==> src/rtl/mem_stage_pkg.sv <==
// Shared Y86-64 definitions: instruction codes and the memory-stage FSM states.
package y86_defs;

  localparam logic [3:0] IHALT   = 4'h0;
  localparam logic [3:0] INOP    = 4'h1;
  localparam logic [3:0] IRRMOVQ = 4'h2;
  localparam logic [3:0] IIRMOVQ = 4'h3;
  localparam logic [3:0] IRMMOVQ = 4'h4;
  localparam logic [3:0] IMRMOVQ = 4'h5;
  localparam logic [3:0] IOPQ    = 4'h6;
  localparam logic [3:0] IJXX    = 4'h7;
  localparam logic [3:0] ICALL   = 4'h8;
  localparam logic [3:0] IRET    = 4'h9;
  localparam logic [3:0] IPUSHQ  = 4'hA;
  localparam logic [3:0] IPOPQ   = 4'hB;

  typedef enum logic [1:0] {
    IDLE  = 2'd0,
    READ  = 2'd1,
    WRITE = 2'd2,
    DONE  = 2'd3
  } mem_state_t;

endpackage

==> src/rtl/mem_stage_data_mem_byte.sv <==
// Byte-wide data memory: one synchronous write port, combinational read.
// No reset: contents survive a stage reset.
module data_mem_byte #(
  parameter int DEPTH = 256,
  parameter int AW    = 8
) (
  input  logic          clk,
  input  logic          we,
  input  logic [AW-1:0] addr,
  input  logic [7:0]    wdata,
  output logic [7:0]    rdata
);

  logic [7:0] mem [DEPTH];

  // Single write port; read and write share the address.
  always_ff @(posedge clk) begin
    if (we) mem[addr] <= wdata;
  end

  assign rdata = mem[addr];

endmodule

==> src/rtl/mem_stage.sv <==
// Y86-64 memory stage: one byte per clock, 8-cycle loads/stores, valid/ready
// handshake toward execute, one-cycle out_valid pulse on completion.
module mem_stage
  import y86_defs::*;
#(
  parameter int MEM_BYTES = 256,
  parameter int ADDR_W    = 64
) (
  input  logic              clk,
  input  logic              reset,
  input  logic              in_valid,
  output logic              in_ready,
  input  logic [3:0]        icode,
  input  logic [ADDR_W-1:0] valE,
  input  logic [ADDR_W-1:0] valA,
  input  logic [ADDR_W-1:0] valP,
  output logic              out_valid,
  output logic [3:0]        out_icode,
  output logic [ADDR_W-1:0] out_valE,
  output logic [63:0]       valM,
  output logic              dmem_error,
  output logic              busy
);

  localparam int MA = $clog2(MEM_BYTES);
  // Highest legal base address of an 8-byte access.
  localparam logic [ADDR_W-1:0] LIMIT = ADDR_W'(MEM_BYTES - 8);

  mem_state_t        state, state_d;
  logic [2:0]        cnt;
  logic [MA-1:0]     addr_q;
  logic [63:0]       data_q;

  logic              op_rd, op_wr, range_err, accept;
  logic [ADDR_W-1:0] addr_sel, data_sel;
  logic [MA-1:0]     mem_addr;
  logic [7:0]        mem_rdata, mem_wdata;
  logic              mem_we;

  assign in_ready  = (state == IDLE);
  assign busy      = ~in_ready;
  assign out_valid = (state == DONE);
  assign accept    = in_valid & in_ready;

  // Classify the incoming instruction and pick its address and store data.
  always_comb begin
    op_rd    = 1'b0;
    op_wr    = 1'b0;
    addr_sel = valE;
    data_sel = valA;
    case (icode)
      IMRMOVQ:        op_rd = 1'b1;
      IRET, IPOPQ:    begin op_rd = 1'b1; addr_sel = valA; end
      IRMMOVQ, IPUSHQ: op_wr = 1'b1;
      ICALL:          begin op_wr = 1'b1; data_sel = valP; end
      default: ;
    endcase
  end

  // Unsigned full-width compare, so huge addresses cannot wrap into range.
  assign range_err = (op_rd | op_wr) && (addr_sel > LIMIT);

  // Next-state logic; non-memory and out-of-range accesses skip straight to DONE.
  always_comb begin
    state_d = state;
    case (state)
      IDLE: begin
        if (accept) begin
          if (range_err || !(op_rd || op_wr)) state_d = DONE;
          else if (op_rd)                     state_d = READ;
          else                                state_d = WRITE;
        end
      end
      READ, WRITE: if (cnt == 3'd7) state_d = DONE;
      DONE:        state_d = IDLE;
      default:     state_d = IDLE;
    endcase
  end

  // State register.
  always_ff @(posedge clk or posedge reset) begin
    if (reset) state <= IDLE;
    else       state <= state_d;
  end

  // Capture operands at accept, then step through the bytes.
  always_ff @(posedge clk or posedge reset) begin
    if (reset) begin
      cnt        <= '0;
      addr_q     <= '0;
      data_q     <= '0;
      out_icode  <= '0;
      out_valE   <= '0;
      valM       <= '0;
      dmem_error <= 1'b0;
    end else if (accept) begin
      cnt        <= '0;
      addr_q     <= addr_sel[MA-1:0];
      data_q     <= 64'(data_sel);
      out_icode  <= icode;
      out_valE   <= valE;
      valM       <= '0;
      dmem_error <= range_err;
    end else if (state == READ) begin
      valM[{cnt, 3'b000} +: 8] <= mem_rdata;
      cnt <= cnt + 3'd1;
    end else if (state == WRITE) begin
      cnt <= cnt + 3'd1;
    end
  end

  // Base address was range-checked at accept, so this add never wraps.
  assign mem_addr  = addr_q + MA'(cnt);
  assign mem_we    = (state == WRITE);
  assign mem_wdata = data_q[{cnt, 3'b000} +: 8];

  data_mem_byte #(
    .DEPTH(MEM_BYTES),
    .AW   (MA)
  ) u_mem (
    .clk  (clk),
    .we   (mem_we),
    .addr (mem_addr),
    .wdata(mem_wdata),
    .rdata(mem_rdata)
  );

endmodule

==> config.mk <==
export PLATFORM = asap7
export DESIGN_NAME = mem_stage
export DESIGN_NICKNAME = d
export VERILOG_FILES = /design/src/rtl/mem_stage_pkg.sv /design/src/rtl/mem_stage_data_mem_byte.sv /design/src/rtl/mem_stage.sv
export SDC_FILE = /design/constraint.sdc
export NUM_CORES = 2
export LEC_CHECK = 0
export BUFFER_PORTS_ARGS = -buffer_cell BUFx2_ASAP7_75t_R
export CORE_ASPECT_RATIO = 1.5
export CORE_UTILIZATION = 55
export CORNER = BC
export CTS_CLUSTER_DIAMETER = 10
export DETAILED_ROUTE_END_ITERATION = 16
export PLACE_DENSITY = 0.8
export SYNTH_ARGS = -nofsm -noshare
export SYNTH_HDL_FRONTEND = slang
export SYNTH_SLANG_ARGS = --single-unit
==> constraint.sdc <==
# times in ps, capacitances in fF
create_clock -name clk -period 470 [get_ports clk]
set_clock_uncertainty 10 [all_clocks]
set_input_delay 23.5 -clock clk [delete_from_list [all_inputs] [get_ports clk]]
set_output_delay 23.5 -clock clk [all_outputs]
set_load 1 [all_outputs]
[Word-level counts from Yosys, hierarchy flattened]
Memories as Yosys holds them, arrays and structs flattened.
Cells that the tools add are included.
Cells by class
  add/sub/neg operators: 3
  magnitude comparators: 1
  eq/ne operators: 12
  shift operators: 3
  muxes and demuxes: 17
  bitwise logic cells: 3
  reduce and logical (&&, ||, !) cells: 12
Operators by type and width (number)
  two-way mux 64 bit: 4
  bitwise mux 64 bit: 1
  greater-than comparator 64 x 8 -> 1 bit (second input constant): 1
  variable shift 8 x 8 -> 64 bit (first input constant): 1
  indexed part select 64 x 7 -> 8 bit: 1
  indexed part select 8 x 8 -> 64 bit: 1
  equality test 4 bit (second input constant): 4
  two-way mux 3 bit: 3
  adder 8 x 3 -> 8 bit: 1
  equality test 4 x 3 -> 1 bit (second input constant): 2
  two-way mux 2 bit: 4
  negator 6 -> 8 bit: 1
  one-hot mux 2 bit (3 select lines): 1
  OR reduction 3 bit: 2
  equality test 2 bit (second input constant): 2
  two-way mux 1 bit: 4
  OR reduction 2 bit: 2
  adder 3 x 1 -> 3 bit (second input constant): 1
  equality test 3 bit (second input constant): 1
  nonzero test 3 bit: 1
  equality test 2 x 1 -> 1 bit (second input constant): 1
  zero test 2 bit: 1
  logical OR 1 bit: 2
  inequality test 2 x 1 -> 1 bit (second input constant): 1
  other kinds (8): 8
Word-level totals
  register bits after elaboration: 210
  memory bits (writable): 2048
  bits of input ports: 199
  output and inout bits: 136
  logic and storage cells: 60
  memories kept: 1
Memories
  u_mem.mem: depth 256, width 8, rd ports 1, clocked after memory_dff 0, write ports 1, line mem_stage_data_mem_byte.sv:14  | logic [7:0] mem [DEPTH];

[Depth between registers and ports, before layout]
  word-level depth: 9
  gate-level depth with buffers: 17

[Hierarchy]
Synthesis repeated with hierarchy kept, for this count alone.
Unflattened totals
  cells, all modules: 12118
  area, all modules: 1542.462 um^2
Modules (own cells, without submodules)
  data_mem_byte: instances 1, cells each 10960, area an instance 1379.910 um^2
  mem_stage: instances 1, cells each 1158, area an instance 162.552 um^2

[Least setup slack after synthesis]
Ideal clock, no wire load.
  path kind: reg-to-reg
  start point: register cnt[0]
  end point: register valM[53]
  arrival time: 449.1 ps
  setup slack: 5.6 ps
  cell stages (with the launch flop): 17
  clock period less this slack: 464.4 ps
  path through: DFFASRHQNx1 BUFx3 BUFx2 BUFx2 OR2x2 FAx1 FAx1 BUFx2 AND3x1 BUFx2 BUFx2 AO33x2 OR4x1 AO32x1 OA21x2 OR4x1 OA21x2
On the way
  longest elaborated chain between the ends: 6
RTL lines
  start, declared: line mem_stage.sv:30  | logic [2:0] cnt;
  start signal, assigned: line mem_stage.sv:106  | cnt <= cnt + 3'd1;
  start signal, assigned: line mem_stage.sv:108  | cnt <= cnt + 3'd1;
  adder 8 x 3 -> 8 bit: line mem_stage.sv:113  | assign mem_addr = addr_q + MA'(cnt);
  memory (256 x 8 bit)
  indexed part select 8 x 8 -> 64 bit: line mem_stage.sv:105  | valM[{cnt, 3'b000} +: 8] <= mem_rdata;
  bitwise mux 64 bit (*): line mem_stage.sv:105
  two-way mux 64 bit (*): line mem_stage.sv:104  | end else if (state == READ) begin
  two-way mux 64 bit (*): line mem_stage.sv:96  | end else if (accept) begin
  end signal, assigned by index: line mem_stage.sv:105
  end, declared: line mem_stage.sv:20  | output logic [63:0] valM,
Mark *: on every way between the ends. The rest lies on a longest branch, timed or not. The select of a mux whose other input is x is not followed.
A chain may end at the register's enable or synchronous reset.

[Worst setup path in the final report]
  start point: register addr_q[0]
  end point: register valM[35]
On the way
  longest elaborated chain between the ends: 6
RTL lines
  start, declared: line mem_stage.sv:31  | logic [MA-1:0] addr_q;
  start signal, assigned: line mem_stage.sv:98  | addr_q <= addr_sel[MA-1:0];
  adder 8 x 3 -> 8 bit: line mem_stage.sv:113
  memory (256 x 8 bit)
  indexed part select 8 x 8 -> 64 bit: line mem_stage.sv:105
  bitwise mux 64 bit: line mem_stage.sv:105
  two-way mux 64 bit: line mem_stage.sv:104
  two-way mux 64 bit: line mem_stage.sv:96
No other way between the ends. The select of a mux whose other input is x is not followed.

==> impl_metrics.py <==
metrics = {
    "timing": {
        "hold_viol_final": 0,
        "slew_headroom": 0.1006,
        "fin_ws_ps": -12.12,
        "layout_min_cycle_time_ps": 482.1,
        "drv_slew": 0,
        "rsz0062_at_grt": "true",
        "finalSetupViolations": 59,
        "max_freq_ghz": 2.074,
        "max_slew.worst_pin.slew_ps": 287.8,
        "fin_crit_sh": 1.026,
    },
    "run_status": {
        "status": "finished, violations left",
        "violations": "max-capacitance violations, negative setup slack",
    },
    "clock_tree": {
        "clock_latency_ps": 101,
        "cts_buffers": 100,
        "cts_max_level": 3,
        "cts.sinks": 2258,
        "cts_root_buf": "BUFx16f",
        "clk_path_buf_depth": 3,
        "cts.clk_slew.worst_paths_ps": 29,
        "cts_tree": "built",
    },
    "setup_path": {
        "critPathRequiredTime_ps": 540,
        "r2r-start": "addr_q[0]",
        "worstSetupPathType": "register to register",
        "startpoint": "addr_q[0]",
        "crit_path_start_kind": "register",
        "crit_path_max_fanout": 29,
        "cp.arrival_ps": 552,
        "cp-end-kind": "register",
    },
    "pwr": {
        "vdd_drop_max_mv": 14.77,
        "p_switching_w": 0.01956,
        "p_clk_frac": 0.133,
        "p_comb_frac": 0.567,
        "power_w": 0.04668,
        "p_per_area_mw_per_mm2": 28000,
        "power_leakage_nw": 1085,
        "power.internal_w": 0.02712,
        "switching_share": 0.4190,
        "seq_power_share": 0.300,
    },
    "floorplanning": {
        "core_sq_mm": 0.002740,
        "rows": 237,
        "dieArea_sq_mm": 0.002976,
        "fp.dieH_um": 66.32,
        "fp.dieW_um": 44.88,
        "num_io_pins": 335,
        "start_util": 0.5535,
    },
    "global_routing": {
        "grt-ovfl-total": 0,
        "grt_start_max_net_pins": 153,
        "first_global_vias": 100900,
        "grt_use_total": 0.1625,
        "grt_pass1_wl_mm": 60.98,
    },
    "final_layout": {
        "multi_input_area_sq_um": 744.8,
        "layout-drive-gt1-share": 0.2991,
        "antennaDiodeCount": 0,
        "area_growth_pct": 9.899,
        "fillers": 11710,
        "final_area_sq_mm": 0.001667,
        "instances_no_fill": 13190,
        "seqCellArea_sq_um": 676.8,
        "nets": 12710,
    },
    "detailed_routing": {
        "vias": 114200,
        "drc": 0,
        "drt_iter0_drc": 3718,
        "ant_nets": 0,
        "wire_per_inst_um": 3.202,
        "wl_m2_mm": 12.07,
        "drtPass1Iterations": 6,
        "wl_m3_mm": 21.80,
        "drt_wl_total_mm": 42.24,
        "viasPerCell": 8.656,
        "dr_wl_m4_mm": 5.477,
    },
    "logic_synthesis": {
        "netlist_top_cells_area": "DFFHQNx1, NAND2x1, AO21x1",
        "post_synth.cell_area_avg_sq_um": 0.1318,
        "synth_top_cell_by_area": "DFFHQNx1",
        "ys_seq_area_frac": 0.4462,
        "async_flop_share": 0.09300,
        "syn_area_sq_mm": 0.001517,
        "synth_top_area_frac": 0.3937,
        "ys.flop_type": "DFFHQNx1",
        "syn_inst": 11510,
        "synth_cell_types": 34,
        "synth.most_common_cell": "NAND2x1",
        "ys_warn_count": 1,
        "synth_seq_cells": 2258,
        "synth_common_cells": "NAND2x1, DFFHQNx1, AO21x1",
    },
    "placed_design": {
        "dpl.cell_count": 11810,
        "dp_hpwl_mm": 25.66,
        "finalWeightedCongestion": 0.6555,
        "postPlaceCellArea_sq_mm": 0.001517,
        "io_buffers": 334,
    },
    "worst_hold_path": {
        "min-delay-start": "valE[11]",
        "hp-class": "input pin to register",
    },
    "flow_run": {
        "maxCapViolations": 1,
    },
}
## path summary, 6_finish.rpt
kind | depth (start not counted) | slack (ps) | to
max reg2reg | 14 | -12 | valM[35]
min in group asynchronous | 9 | 27 | data_q[63]
min | 9 | 16 | out_valE[11]
max in group asynchronous | 9 | 315 | valM[31]
min reg2reg | 2 | 37 | u_mem.mem[93][6]
max | 14 | -12 | valM[35]
## logic make-up (layout without fill, tap and decap cells)
family,after synthesis,count (layout),synth area share
and+or+nand+nor,4793,4793,0.2783
AOI/OAI and AO/OA,3058,3058,0.2113
DFF,2258,2258,0.4462
buffers and inverters,1391,2271,0.06320
xor gates and xnor gates,7,7,0.0007402
adders and majority gates,2,2,0.0002692
other,1,210,0.00002884
## flip-flops by register name, summed over array words and instances (netlist names)
register    cells
cnt             3
state           2
u_mem.mem    2048
addr_q          8
dmem_error      1
out_valE       64
out_icode       4
data_q         64
valM           64
## timing repair
action | in CTS | in global routing
gates cloned | 0 | 4
setup buffers | 2 | 13
endpoints found under the hold margin | 299 | 0
hold buffers | 1178 | 0
pin swaps | 1 | 16
gates resized for setup | 1 | 27
endpoints found under the setup margin | 63 | 64
## power groups by stage
stage	Combinational, W	Clock, W	Sequential [W]
global placement	0.0248	0	0.0142
finish	0.0264	0.00622	0.0140
floorplan	0.0206	0	0.0140
CTS	0.0256	0.00620	0.0140
global route	0.0269	0.00638	0.0141
detailed placement	0.0250	0	0.0142
## cell type report
cell class	count	area share
tie	210	0.005511
inverter	235	0.006184
multi-input combinational	7860	0.4468
timing repair buffer	1847	0.08848
tap	593	0.01037
clock inverter	41	0.003639
clock buffer	148	0.03295
sequential	2258	0.4060
## cell usage in the layout, fill, tap and decap left out, drive strengths merged, types with 5 or more instances in the layout
master	instances
AND2	63
DFFHQN	2048
INV	267
OR4	154
AND3	162
AO32	88
OA211	84
OR3	25
AO21	1318
AO33	506
AOI21	79
OR2	113
OR5	16
DFFASRHQN	210
NOR2	1295
NAND2	2962
AO221	5
TIEHI	210
OAI21	38
OA22	11
OA21	922
BUF	1995
CKINVDC	9
## through the flow
stage | util | setup slack [ps] | TNS, ps | hold slack (ps)
final | 0.6083 | -12.12 | -317.1 | 16.01
after global routing | 0.6083 | -17.83 | -790.4 | 14.64
after CTS | 0.6073 | 2.439 | 0 | 0.04938
after detailed placement | 0.5536 | -3.568 | -15.23 | 29.10
after global placement | 0.5536 | 2.468 | 0 | 28.75
after floorplan | - | 5.574 | 0 | 18.38
## metal layers
layer / up-vias / track usage / share of wire
M6: 30 / 0.0005378 / 0.0012
M3: 10740 / 0.3560 / 0.52
M1: 40440 / - / -
M4: 1676 / 0.03930 / 0.13
M5: 88 / 0.06478 / 0.063
M2: 61230 / 0.3267 / 0.29
M7: - / 0.005129 / 0.0039
## critical path: stages (launching register included)
cell and delay [ps]:
DFFASRHQNx1 45, OR2x2 22, FAx1 24, FAx1 51, INVx1 14, BUFx3 19
AND3x4 22, BUFx12f 16, BUFx12f 28, AO33x2 32, OR4x1 30, AO32x1 28
OA21x2 24, OR4x2 43, OA21x2 23
Power figures use the tool's default switching activity.
